### config.mk
export PLATFORM = asap7
export DESIGN_NAME = param_rr_arbiter_flat
export DESIGN_NICKNAME = d
export VERILOG_FILES = /design/src/rtl/arb_pkg.sv /design/src/rtl/param_rr_arbiter_if.sv /design/src/rtl/arb_rot_prio_enc.sv /design/src/rtl/param_rr_arbiter.sv /design/src/flat_wrapper.sv
export SDC_FILE = /design/constraint.sdc
export NUM_CORES = 1
export LEC_CHECK = 0
export ABC_AREA = 1
export BUFFER_PORTS_ARGS = -buffer_cell BUFx2_ASAP7_75t_R
export CAP_MARGIN = 25
export CORE_MARGIN = 1
export CORE_UTILIZATION = 52
export CORNER = TC
export CTS_CLUSTER_SIZE = 10
export DETAILED_ROUTE_END_ITERATION = 10
export PLACE_DENSITY_LB_ADDON = 0.25
export SLEW_MARGIN = 10
export SYNTH_ARGS = -nofsm -noshare
export SYNTH_HDL_FRONTEND = slang
export SYNTH_SLANG_ARGS = --single-unit
### constraint.sdc
# times in ps, capacitances in fF
create_clock -name clk -period 285 [get_ports clk]
set_clock_uncertainty 5 [all_clocks]
set_input_delay 57 -clock clk [delete_from_list [all_inputs] [get_ports clk]]
set_output_delay 57 -clock clk [all_outputs]
set_load 2 [all_outputs]
### src/rtl/arb_pkg.sv
// Shared types and helpers for the parameterised round-robin arbiter.
package arb_pkg;

    typedef enum logic {ARB_FIXED = 1'b0, ARB_RR = 1'b1} arb_mode_e;

    typedef enum logic {ST_IDLE = 1'b0, ST_GRANTED = 1'b1} arb_state_e;

    // Width of an index/counter that must be at least one bit even for tiny ranges.
    function automatic int clog2_min1(input int value);
        return (value > 2) ? $clog2(value) : 1;
    endfunction

endpackage

### src/rtl/param_rr_arbiter_if.sv
// Request/grant bundle between N clients (master) and the arbiter (slave).
interface param_rr_arbiter_if
    import arb_pkg::*;
#(
    parameter int N = 3
);

    localparam int IDW = clog2_min1(N);

    arb_mode_e      mode;
    logic [N-1:0]   req;
    logic [N-1:0]   grant;
    logic           grant_valid;
    logic [IDW-1:0] grant_id;

    modport master (
        output mode,
        output req,
        input  grant,
        input  grant_valid,
        input  grant_id
    );

    modport slave (
        input  mode,
        input  req,
        output grant,
        output grant_valid,
        output grant_id
    );

endinterface

### src/rtl/arb_rot_prio_enc.sv
// Rotating priority encoder: first set bit of (req & ~exclude) searching upward
// from start_i and wrapping modulo N.
module arb_rot_prio_enc
    import arb_pkg::*;
#(
    parameter  int N   = 3,
    localparam int IDW = clog2_min1(N)
) (
    input  logic [N-1:0]   req_i,
    input  logic [IDW-1:0] start_i,
    input  logic [N-1:0]   exclude_i,
    output logic           found_o,
    output logic [N-1:0]   winner_o,
    output logic [IDW-1:0] winner_idx_o
);

    logic [N-1:0]   masked;
    logic [2*N-1:0] doubled;
    logic [N-1:0]   rotated;

    // Doubling the vector turns the wrap-around search into a plain right shift.
    always_comb begin
        int idx;
        idx          = 0;
        masked       = req_i & ~exclude_i;
        doubled      = {masked, masked};
        rotated      = N'(doubled >> start_i);
        found_o      = 1'b0;
        winner_o     = '0;
        winner_idx_o = '0;
        for (int k = 0; k < N; k++) begin
            if (!found_o && rotated[k]) begin
                found_o = 1'b1;
                idx     = int'(start_i) + k;
                if (idx >= N) begin
                    idx = idx - N;
                end
                winner_idx_o = IDW'(idx);
                winner_o     = N'(1) << idx;
            end
        end
    end

endmodule

### src/rtl/param_rr_arbiter.sv
// Registered N-way arbiter with runtime fixed/round-robin selection, optional
// grant locking and a cap on consecutive locked cycles.
module param_rr_arbiter
    import arb_pkg::*;
#(
    parameter int N        = 3,
    parameter int LOCK     = 1,
    parameter int MAX_HOLD = 8
) (
    input  logic              clk,
    input  logic              rst_n,
    param_rr_arbiter_if.slave bus
);

    localparam int IDW = clog2_min1(N);
    localparam int HW  = clog2_min1(MAX_HOLD + 1);

    arb_state_e     state_q, state_d;
    logic [N-1:0]   grant_q, grant_d;
    logic           grant_valid_q, grant_valid_d;
    logic [IDW-1:0] grant_id_q, grant_id_d;
    logic [IDW-1:0] rr_ptr_q, rr_ptr_d;
    logic [HW-1:0]  hold_cnt_q, hold_cnt_d;

    logic           ownerReq;
    logic           otherReq;
    logic           capHit;
    logic           keepGrant;
    logic           capForced;
    logic [IDW-1:0] arbStart;
    logic [N-1:0]   arbExclude;
    logic           winFound;
    logic [N-1:0]   winOneHot;
    logic [IDW-1:0] winIdx;

    // A cap-forced handover only happens when someone else is waiting;
    // otherwise the owner keeps the grant and the counter just saturates.
    always_comb begin
        ownerReq   = |(bus.req & grant_q);
        otherReq   = |(bus.req & ~grant_q);
        capHit     = (MAX_HOLD != 0) && (int'(hold_cnt_q) >= MAX_HOLD - 1);
        keepGrant  = (state_q == ST_GRANTED) && (LOCK != 0) && ownerReq && !(capHit && otherReq);
        capForced  = (state_q == ST_GRANTED) && (LOCK != 0) && ownerReq && capHit && otherReq;
        arbStart   = (bus.mode == ARB_RR) ? rr_ptr_q : '0;
        arbExclude = capForced ? grant_q : '0;
    end

    arb_rot_prio_enc #(
        .N (N)
    ) u_enc (
        .req_i        (bus.req),
        .start_i      (arbStart),
        .exclude_i    (arbExclude),
        .found_o      (winFound),
        .winner_o     (winOneHot),
        .winner_idx_o (winIdx)
    );

    always_comb begin
        state_d       = state_q;
        grant_d       = grant_q;
        grant_valid_d = grant_valid_q;
        grant_id_d    = grant_id_q;
        rr_ptr_d      = rr_ptr_q;
        hold_cnt_d    = hold_cnt_q;

        if (keepGrant) begin
            if (hold_cnt_q != {HW{1'b1}}) begin
                hold_cnt_d = hold_cnt_q + HW'(1);
            end
        end else if (winFound) begin
            state_d       = ST_GRANTED;
            grant_d       = winOneHot;
            grant_valid_d = 1'b1;
            grant_id_d    = winIdx;
            hold_cnt_d    = '0;
            rr_ptr_d      = (int'(winIdx) == N - 1) ? '0 : winIdx + IDW'(1);
        end else begin
            state_d       = ST_IDLE;
            grant_d       = '0;
            grant_valid_d = 1'b0;
            grant_id_d    = '0;
            hold_cnt_d    = '0;
        end
    end

    always_ff @(posedge clk) begin
        if (!rst_n) begin
            state_q       <= ST_IDLE;
            grant_q       <= '0;
            grant_valid_q <= 1'b0;
            grant_id_q    <= '0;
            rr_ptr_q      <= '0;
            hold_cnt_q    <= '0;
        end else begin
            state_q       <= state_d;
            grant_q       <= grant_d;
            grant_valid_q <= grant_valid_d;
            grant_id_q    <= grant_id_d;
            rr_ptr_q      <= rr_ptr_d;
            hold_cnt_q    <= hold_cnt_d;
        end
    end

    assign bus.grant       = grant_q;
    assign bus.grant_valid = grant_valid_q;
    assign bus.grant_id    = grant_id_q;

endmodule

### src/flat_wrapper.sv
// flat-port wrapper written by rule: the top's interface ports become plain ports
module param_rr_arbiter_flat import arb_pkg::*;
#(
    parameter int N        = 3,
    parameter int LOCK     = 1,
    parameter int MAX_HOLD = 8
)
  (clk, rst_n, bus_mode, bus_req, bus_grant, bus_grant_valid, bus_grant_id);
  param_rr_arbiter_if #(.N(N)) bus_i ();
  input  logic clk;
  input  logic rst_n;
  input wire logic [$bits(bus_i.mode)-1:0] bus_mode;
  input wire logic [$bits(bus_i.req)-1:0] bus_req;
  output wire logic [$bits(bus_i.grant)-1:0] bus_grant;
  output wire logic [$bits(bus_i.grant_valid)-1:0] bus_grant_valid;
  output wire logic [$bits(bus_i.grant_id)-1:0] bus_grant_id;
  assign bus_i.mode = bus_mode;
  assign bus_i.req = bus_req;
  assign bus_grant = bus_i.grant;
  assign bus_grant_valid = bus_i.grant_valid;
  assign bus_grant_id = bus_i.grant_id;
  param_rr_arbiter #(.N(N), .LOCK(LOCK), .MAX_HOLD(MAX_HOLD)) u_core (.clk(clk), .rst_n(rst_n), .bus(bus_i));
endmodule
* Word level (Yosys, flattened, before mapping)
Index checks and enable logic that the tools add are counted.
** Storage, ports and cells
- Bits in registers :: 12
- Input bits :: 6
- Output and inout bits :: 6
** Cells by class
- Add/sub/neg operators :: 7
- Magnitude comparators :: 4
- Eq/ne operators :: 2
- Shift-type cells :: 4
- Multiplexer cells :: 21
- Bitwise logic cells :: 6
- Reduce and logical (&&, ||, !) cells :: 14
** Operator list (number)
- 32-bit two-way mux :: 6
- 1-bit by 32-bit << shifter with 3-bit output, first input constant :: 3
- 3-bit two-way mux :: 5
- 2-bit two-way mux :: 6
- 3-bit AND :: 3
- 3-bit by 2-bit subtractor with 4-bit output, second input constant :: 2
- 1-bit logical AND :: 7
- 3-bit by 2-bit greater-or-equal comparator with 1-bit output, second input constant :: 2
- 3-bit NOT :: 2
- 3-bit OR reduction :: 2
- 6-bit by 2-bit right shift with 3-bit output :: 1
- 4-bit by 1-bit adder with 4-bit output, second input constant :: 1
- 4-bit by 3-bit greater-or-equal comparator with 1-bit output, second input constant :: 1
- 1-bit two-way mux :: 4
- 4-bit != test, second input constant :: 1
- 2-bit AND reduction :: 2
- 2-bit by 1-bit adder with 3-bit output, second input constant :: 1
- 2-bit by 2-bit adder with 3-bit output, second input constant :: 1
- 1-bit zero test :: 3
- 2-bit by 2-bit subtractor with 3-bit output, second input constant :: 1
- 2-bit by 1-bit adder with 2-bit output, second input constant :: 1
- 2-bit == test, second input constant :: 1
- 2-bit greater-or-equal comparator, second input constant :: 1
- 1-bit NOT :: 1

* Longest topological paths before layout
Gate-level depths: netlist (run 1).
- Depth after elaboration :: 19
- Depth in mapped cells :: 12
- Mapped depth without buffers :: 12

* Hierarchy
Synthesis (run 1) repeated with hierarchy kept, for this count alone.
** Second synthesis, totals
- Cells, all modules :: 138
- Area total of the unflattened synthesis :: 16.373 µm²
** Modules (own cells, without submodules)
- param_rr_arbiter :: instances 1, cells each 81, area an instance 10.060 µm²
- arb_rot_prio_enc :: instances 1, cells each 57, area an instance 6.313 µm²

* Least setup slack after synthesis (run 1)
OpenSTA, ideal clock, no wires.
- Path type :: register to register
- From :: register, netlist name u_core.bus.grant_id[1]
- To :: register u_core.rr_ptr_q[0]
- Arrival time :: 283.0 ps
- Path slack :: -24.3 ps
- Stages on the path, launching flop included :: 12
- Buffers on the path :: 0
- Clock period less this slack :: 309.3 ps
- Cells stage by stage :: DFFHQNx1 -> NAND2x2 -> NAND3x1 -> NAND2x2 -> OAI21x1 -> AOI21x1 -> OAI21x1 -> NAND2x2 -> NOR2x1 -> AOI21x1 -> OR2x2 -> AOI21x1
** RTL lines
- to (signal assigned) :: line param_rr_arbiter.sv:100 : rr_ptr_q <= rr_ptr_d;
- to (decl) :: line param_rr_arbiter.sv:22 : logic [IDW-1:0] rr_ptr_q, rr_ptr_d;

==> flow_summary.toml, run 1 <==
[setup_path]
critPathTopFamily = "simple AND/OR/NAND/NOR gates"
crit_buf_inv = 0
crit_path_max_fanout = 4
r2r-start = "u_core.bus.grant_id[0]$_SDFFE_PN0N_"
ff2ff_setup_slack_ps = -20
timing.rr.end = "u_core.rr_ptr_q[0]$_SDFFE_PN0P_"
worstSetupPathType = "flip-flop to flip-flop"
cp_data_required_time_ps = 308
critPathMaxStageDelay_ps = 74
path_cells = "NAND2x2 > NAND3x1 > NAND2x2 > OAI21x1 > AOI21x1 > OAI21x1 > NAND2x2 > NOR2x2 > AOI21x1 > OR2x2 > AOI21x1"
crit_path_start_kind = "flip-flop"
end_kind = "flip-flop"
cp.depth = 11
worstPathArrival_ps = 328
reg2regPathDepth = 11
crit_slowest_cell = "DFFHQNx1"

[clock_network]
htreeDepth = 1
cts_buffer_depth = 2
cts_tree = "done"
clk_latency_ps = 40
cts_sinks = 10
cts_root_buf = "BUFx2"
path_clk_slew_ps = 21
cts-buffers-inserted = 3

[yosys]
synth_area_leaders = "DFFHQNx1 20%, AOI21x1 19%, OAI21x1 14%"
synth_xor_area_share_pct = 1.109
synth.avg_cell_area_um2 = 0.1195
syn_area_um2 = 14.46
synth_cells = 121
yosysUniqueCellTypes = 22
yosys.area_share.simple_pct = 29.94
synthAdderAreaFrac_pct = 0
synth_common_cells = "23 x AOI21x1, 17 x OAI21x1, 14 x INVx1, 10 x DFFHQNx1, 7 x NAND2x2"
synth_comb_area_leader = "compound AO/OA/AOI/OAI gates"
ys_seq_area_share_pct = 20.16
synth_top_area_cell = "DFFHQNx1"
yosysTopAreaCellShare_pct = 20.16
synth_nets = 127
yosysWarnings = 1
synth.most_common_cell = "AOI21x1"
ys_ff_latch = 10
synth-async-reset-ratio_pct = 0
synth_compound_area_share_pct = 40.52
synth_ff_type = "DFFHQNx1"

[power_and_ir_drop]
p_total_mw = 0.3379
worst_ir_drop_vdd_mv = 10.00
powerDensity_nw_per_um2 = 17500
leakage_nw = 16.90

[routing]
wl_m3_um = 139
ant_nets = 0
drt_wl_total_um = 266
vias = 1134
drc = 0
routed.top_layer = "M5"
wirelength_m2_um = 101
routedWlPerCell_um = 1.317
first_iter_violations = 18
drt_first_pass_iters = 2
viasPerCell = 5.614
wl_m4_um = 20

[floorplanning]
die_w_um = 7.273
start_util_pct = 53.82
core-area_um2 = 26.87
die_h_um = 7.273
io_pins = 12
row_count = 19
dieArea_um2 = 52.90

[finish]
syn_to_final_growth_pct = 33.47
final_layout_size_suffix_gt1_share_pct = 44.51
seq_area_um2 = 2.916
multiInputGateArea_um2 = 10.41
final_core_util_pct = 71.84
final_nets = 171
antenna_cells = 0
nFillCells = 162

[timing]
slew_violations = 0
slew_headroom_pct = 82.37
hold_viol = 0
fin_crit_sh_pct = 107.1
max_freq_mhz = 3276
setup_ws_ps = -20.27
finalSetupViolCount = 6
rsz0062_at_grt = "yes"
worst_pin_slew_ps = 56.40
worst_hold_slack_ps = 31.79
fin_crit_ps = 305.3

[min_path]
min_path_cells = 3
whs_endpoint = "u_core.rr_ptr_q[1]$_SDFFE_PN0P_"
min_path_type = "input pin to flip-flop"
min-delay-start = "rst_n"

[global_route]
grt_pass1_vias = 1149
grt_pass1_wl_um = 474
grt_max_degree = 8
grt-ovfl-total = 0
grtUsageTotal_pct = 7.218

[flow_run]
drv_cap = 0

[outcome]
violations = "negative setup slack"
status = "finished with violations"

[placement]
place_hpwl_um = 242.5
routabilityCongestion = 0.4767
io_buffers = 11
-- per-stage QoR --
step	instances	area (um2)	setup TNS [ps]	setup WS [ps]
5_1_grt	202	19.30	-158.6	-32.42
6_report	202	19.30	-90.39	-20.27
3_5_place_dp	196	18.74	-207.9	-41.63
4_1_cts	201	19.16	-97.41	-21.36
3_3_place_gp	196	18.74	-182.1	-37.72
2_1_floorplan	121	14.46	-88.59	-19.42
-- worst reg2reg max path, stage by stage (launching register included) --
cell and delay [ps]:
DFFHQNx1 74, NAND2x2 20, NAND3x1 25, NAND2x2 19, OAI21x1 22, AOI21x1 18
OAI21x1 21, NAND2x2 16, NOR2x2 16, AOI21x1 17, OR2x2 29, AOI21x1 11
-- layout make-up --
| cell class | count | share of cell area [%] |
|---|---|---|
| flip-flops and latches | 10 | 15.11 |
| multi-input cells | 88 | 53.93 |
| well taps | 38 | 5.740 |
| clock buffers | 4 | 1.737 |
| repair buffers | 41 | 18.05 |
| inverters | 21 | 5.438 |
-- flip-flops by register name, indices dropped and copies added, names as in the netlist --
| register | cells |
|---|---|
| u_core.bus.grant_id | 2 |
| u_core.rr_ptr_q | 2 |
| u_core.bus.grant | 1 |
| u_core.state_q | 1 |
| u_core.hold_cnt_q | 4 |
-- per-layer routing --
| layer | GRT usage, % | up-vias |
|---|---|---|
| M3 | 15.66 | 39 |
| M4 | 2.600 | 6 |
| M1 | - | 490 |
| M5 | 2.326 | 0 |
| M2 | 14.41 | 599 |
| M6 | 0 | 0 |
| M7 | 0 | - |
-- cell usage in the layout, fill, tap and decap left out, drive strengths merged --
cell    synthesis  final
AO21            5      5
AND2            2      2
NAND3           1      1
AND3            4      4
NOR2           12     12
NOR3            3      3
OR2             1      1
XOR2            1      1
OR4             1      1
DFFHQN         10     10
INV            21     21
OAI21          17     17
OA21            2      2
NAND2          12     12
BUF             2     45
AOI21          23     23
OAI22           3      3
OA211           1      1
-- how the worst max path moves through the flow --
stage	startpoint	end	slack, ps
floorplan	u_core.bus.grant_id[1]$_SDFFE_PN0N_	u_core.rr_ptr_q[0]$_SDFFE_PN0P_	-19
global placement	bus_req[2]	u_core.rr_ptr_q[1]$_SDFFE_PN0P_	-38
detailed placement	bus_req[2]	u_core.bus.grant_id[0]$_SDFFE_PN0N_	-42
CTS	u_core.bus.grant_id[0]$_SDFFE_PN0N_	u_core.rr_ptr_q[0]$_SDFFE_PN0P_	-21
global route	u_core.bus.grant_id[0]$_SDFFE_PN0N_	u_core.rr_ptr_q[0]$_SDFFE_PN0P_	-32
finish	u_core.bus.grant_id[0]$_SDFFE_PN0N_	u_core.rr_ptr_q[0]$_SDFFE_PN0P_	-20
-- power by group --
group          leakage, nW  internal [mW]  switching (mW)
clock                0.341         0.0171          0.0149
combinational         14.3         0.0965           0.131
sequential            2.24         0.0611          0.0172
total                 16.9          0.175           0.163
-- cells by family (layout without fill, tap and decap cells) --
family | Yosys count | in the layout
xor gates and xnor gates | 1 | 1
AOI/OAI and AO/OA | 51 | 51
and+or+nand+nor | 36 | 36
buffers and inverters | 23 | 66
DFF | 10 | 10
-- timing repair --
action	in CTS	in global routing
pin swaps	9	4
setup buffers	1	1
hold buffers	0	0
setup endpoints to repair	6	6
gates resized for setup	0	1
Note: power is estimated with default switching activity, not from simulation.
==> run 2, diff against run 1 <==
--- a/config.mk
+++ b/config.mk
@@ -9,7 +9,7 @@
 export BUFFER_PORTS_ARGS = -buffer_cell BUFx2_ASAP7_75t_R
 export CAP_MARGIN = 25
 export CORE_MARGIN = 1
-export CORE_UTILIZATION = 52
+export CORE_UTILIZATION = 55
 export CORNER = TC
 export CTS_CLUSTER_SIZE = 10
 export DETAILED_ROUTE_END_ITERATION = 10
==> constraint.sdc (replaced) <==
# times in ps, capacitances in fF
create_clock -name clk -period 284 [get_ports clk]
set_clock_uncertainty 5 [all_clocks]
set_input_delay 56.8 -clock clk [delete_from_list [all_inputs] [get_ports clk]]
set_output_delay 56.8 -clock clk [all_outputs]
set_load 2 [all_outputs]
==> run 2 against run 1 <==
Largest power group unchanged. The flow still finishes with violations (negative setup slack). Clock power is 3% higher. Via count rose by 2.8%. Die area decreased by 3.9%. Sequential power up 2%.
==> flow_summary.toml, run 2 (same netlist as run 1, synthesis figures left out) <==
[routing]
wl_m4_um = 21
first_iter_violations = 4
drc = 0
routedWlPerCell_um = 1.360
viasPerCell = 5.830
ant_nets = 0
wl_m3_um = 143
routed.top_layer = "M5"
wirelength_m2_um = 101
vias = 1166
drt_wl_total_um = 272
drt_first_pass_iters = 2

[setup_path]
r2r-start = "u_core.bus.grant_id[0]$_SDFFE_PN0N_"
crit_path_start_kind = "flip-flop"
reg2regPathDepth = 11
end_kind = "flip-flop"
ff2ff_setup_slack_ps = -25
worstSetupPathType = "flip-flop to flip-flop"
crit_path_max_fanout = 4
timing.rr.end = "u_core.bus.grant[0]$_SDFFE_PN0N_"
cp_data_required_time_ps = 314
worstPathArrival_ps = 340

[timing]
slew_headroom_pct = 81.80
setup_ws_ps = -25.25
slew_violations = 0
fin_crit_sh_pct = 108.9
worst_pin_slew_ps = 58.22
tns_ps = -115.7
finalSetupViolCount = 6
hold_viol = 0
max_freq_mhz = 3234
worst_hold_slack_ps = 30.27
fin_crit_ps = 309.2
rsz0062_at_grt = "yes"

[power_and_ir_drop]
worst_ir_drop_vdd_mv = 7.671
p_total_mw = 0.3390
powerDensity_nw_per_um2 = 17500
leakage_nw = 17.44

[finish]
nFillCells = 124
seq_area_um2 = 2.931
postLayoutCellArea_um2 = 19.38
final_nets = 171
fin_cells = 200
largest-register = "u_core.hold_cnt_q"
final_cell_mix = "28 x BUFx3, 23 x AOI21x1, 17 x OAI21x1"
syn_to_final_growth_pct = 33.97
final_common_cell = "BUFx3"
multiInputGateArea_um2 = 10.47
final_core_util_pct = 78.55
antenna_cells = 0
final_layout_size_suffix_gt1_share_pct = 45.73
largest_reg_flops = 4

[placement]
placed_area_um2 = 18.59
io_buffers = 11
routabilityCongestion = 0.4943
place_hpwl_um = 236.7
pre_cts_ws_ps = -41.40
dp.cells = 193

[global_route]
grtUsageTotal_pct = 7.163
grt_pass1_wl_um = 458
grt-ovfl-total = 0
grt_pass1_vias = 1150
grt_max_degree = 8

[clock_network]
clk_latency_ps = 41
cts_tree = "done"
path_clk_slew_ps = 22
htreeDepth = 1
cts_root_buf = "BUFx2"
cts_buffer_depth = 2
cts_hold_buf = 0
cts_sinks = 10
cts-buffers-inserted = 3

[floorplanning]
die_w_um = 7.128
core-area_um2 = 24.67
die_h_um = 7.128
io_pins = 12
dieArea_um2 = 50.81
row_count = 18
start_util_pct = 58.63

[flow_run]
drv_cap = 0

[outcome]
violations = "negative setup slack"
status = "finished with violations"

[min_path]
min_path_cells = 3
min_path_type = "input pin to flip-flop"
whs_endpoint = "u_core.rr_ptr_q[1]$_SDFFE_PN0P_"
min-delay-start = "rst_n"
## run 2: changes by cell type in the layout (fill, tap and decap cells not counted)
| cell | before | now |
|---|---|---|
| BUFx3 | 29 | 28 |
| BUFx6f | 1 | 2 |
| DFFHQNx1 | 10 | 9 |
| DFFHQNx2 | 0 | 1 |
| NOR2x1 | 5 | 4 |
| NOR2x2 | 7 | 8 |
## run 2: repair_timing
item	CTS	global route
pin swaps	2	13
resized for setup	1	3
setup buffers	2	1
setup endpoints to repair	6	6
## run 2: how the worst max path moves through the flow
stage | from | endpoint | slack (ps) | cells past startpoint
floorplan | u_core.bus.grant_id[1]$_SDFFE_PN0N_ | u_core.rr_ptr_q[0]$_SDFFE_PN0P_ | -20 | 11
global placement | bus_req[2] | u_core.bus.grant_id[0]$_SDFFE_PN0N_ | -39 | 13
detailed placement | bus_req[2] | u_core.bus.grant_id[0]$_SDFFE_PN0N_ | -41 | 13
CTS | u_core.bus.grant_id[1]$_SDFFE_PN0N_ | u_core.rr_ptr_q[1]$_SDFFE_PN0P_ | -22 | 11
global route | u_core.bus.grant[0]$_SDFFE_PN0N_ | u_core.bus.grant_id[0]$_SDFFE_PN0N_ | -34 | 11
finish | u_core.bus.grant_id[0]$_SDFFE_PN0N_ | u_core.bus.grant[0]$_SDFFE_PN0N_ | -25 | 11
## run 2: per-layer routing
layer,vias to the layer above,track usage (%)
M7,-,0
M6,0,0
M5,0,2.536
M4,7,2.233
M3,43,15.53
M2,626,14.26
M1,490,-
## run 2: cell type report
type / count / area share, %
Multi-Input combinational cell: 88 / 54.03
Tap cell: 36 / 5.418
Sequential cell: 10 / 15.12
Timing Repair Buffer: 41 / 18.28
Clock buffer: 4 / 1.731
Inverter: 21 / 5.418
## run 2: worst max-delay path, cell delays in order, from the launching register on
cell and delay (ps):
DFFHQNx1 72, NAND2x2 28, AND2x4 23, AOI21x1 19
AOI21x1 23, OAI21x1 17, AOI21x1 21, NOR2x2 21
NAND2x2 24, NOR3x1 16, OAI21x1 20, AOI21x1 12
## run 2: power by group
group | leakage [nW] | switching (mW) | total, mW | internal (mW)
clock | 0.341 | 0.0159 | 0.0331 | 0.0172
combinational | 14.8 | 0.131 | 0.226 | 0.0951
sequential | 2.29 | 0.0181 | 0.0798 | 0.0617
total | 17.4 | 0.165 | 0.339 | 0.174
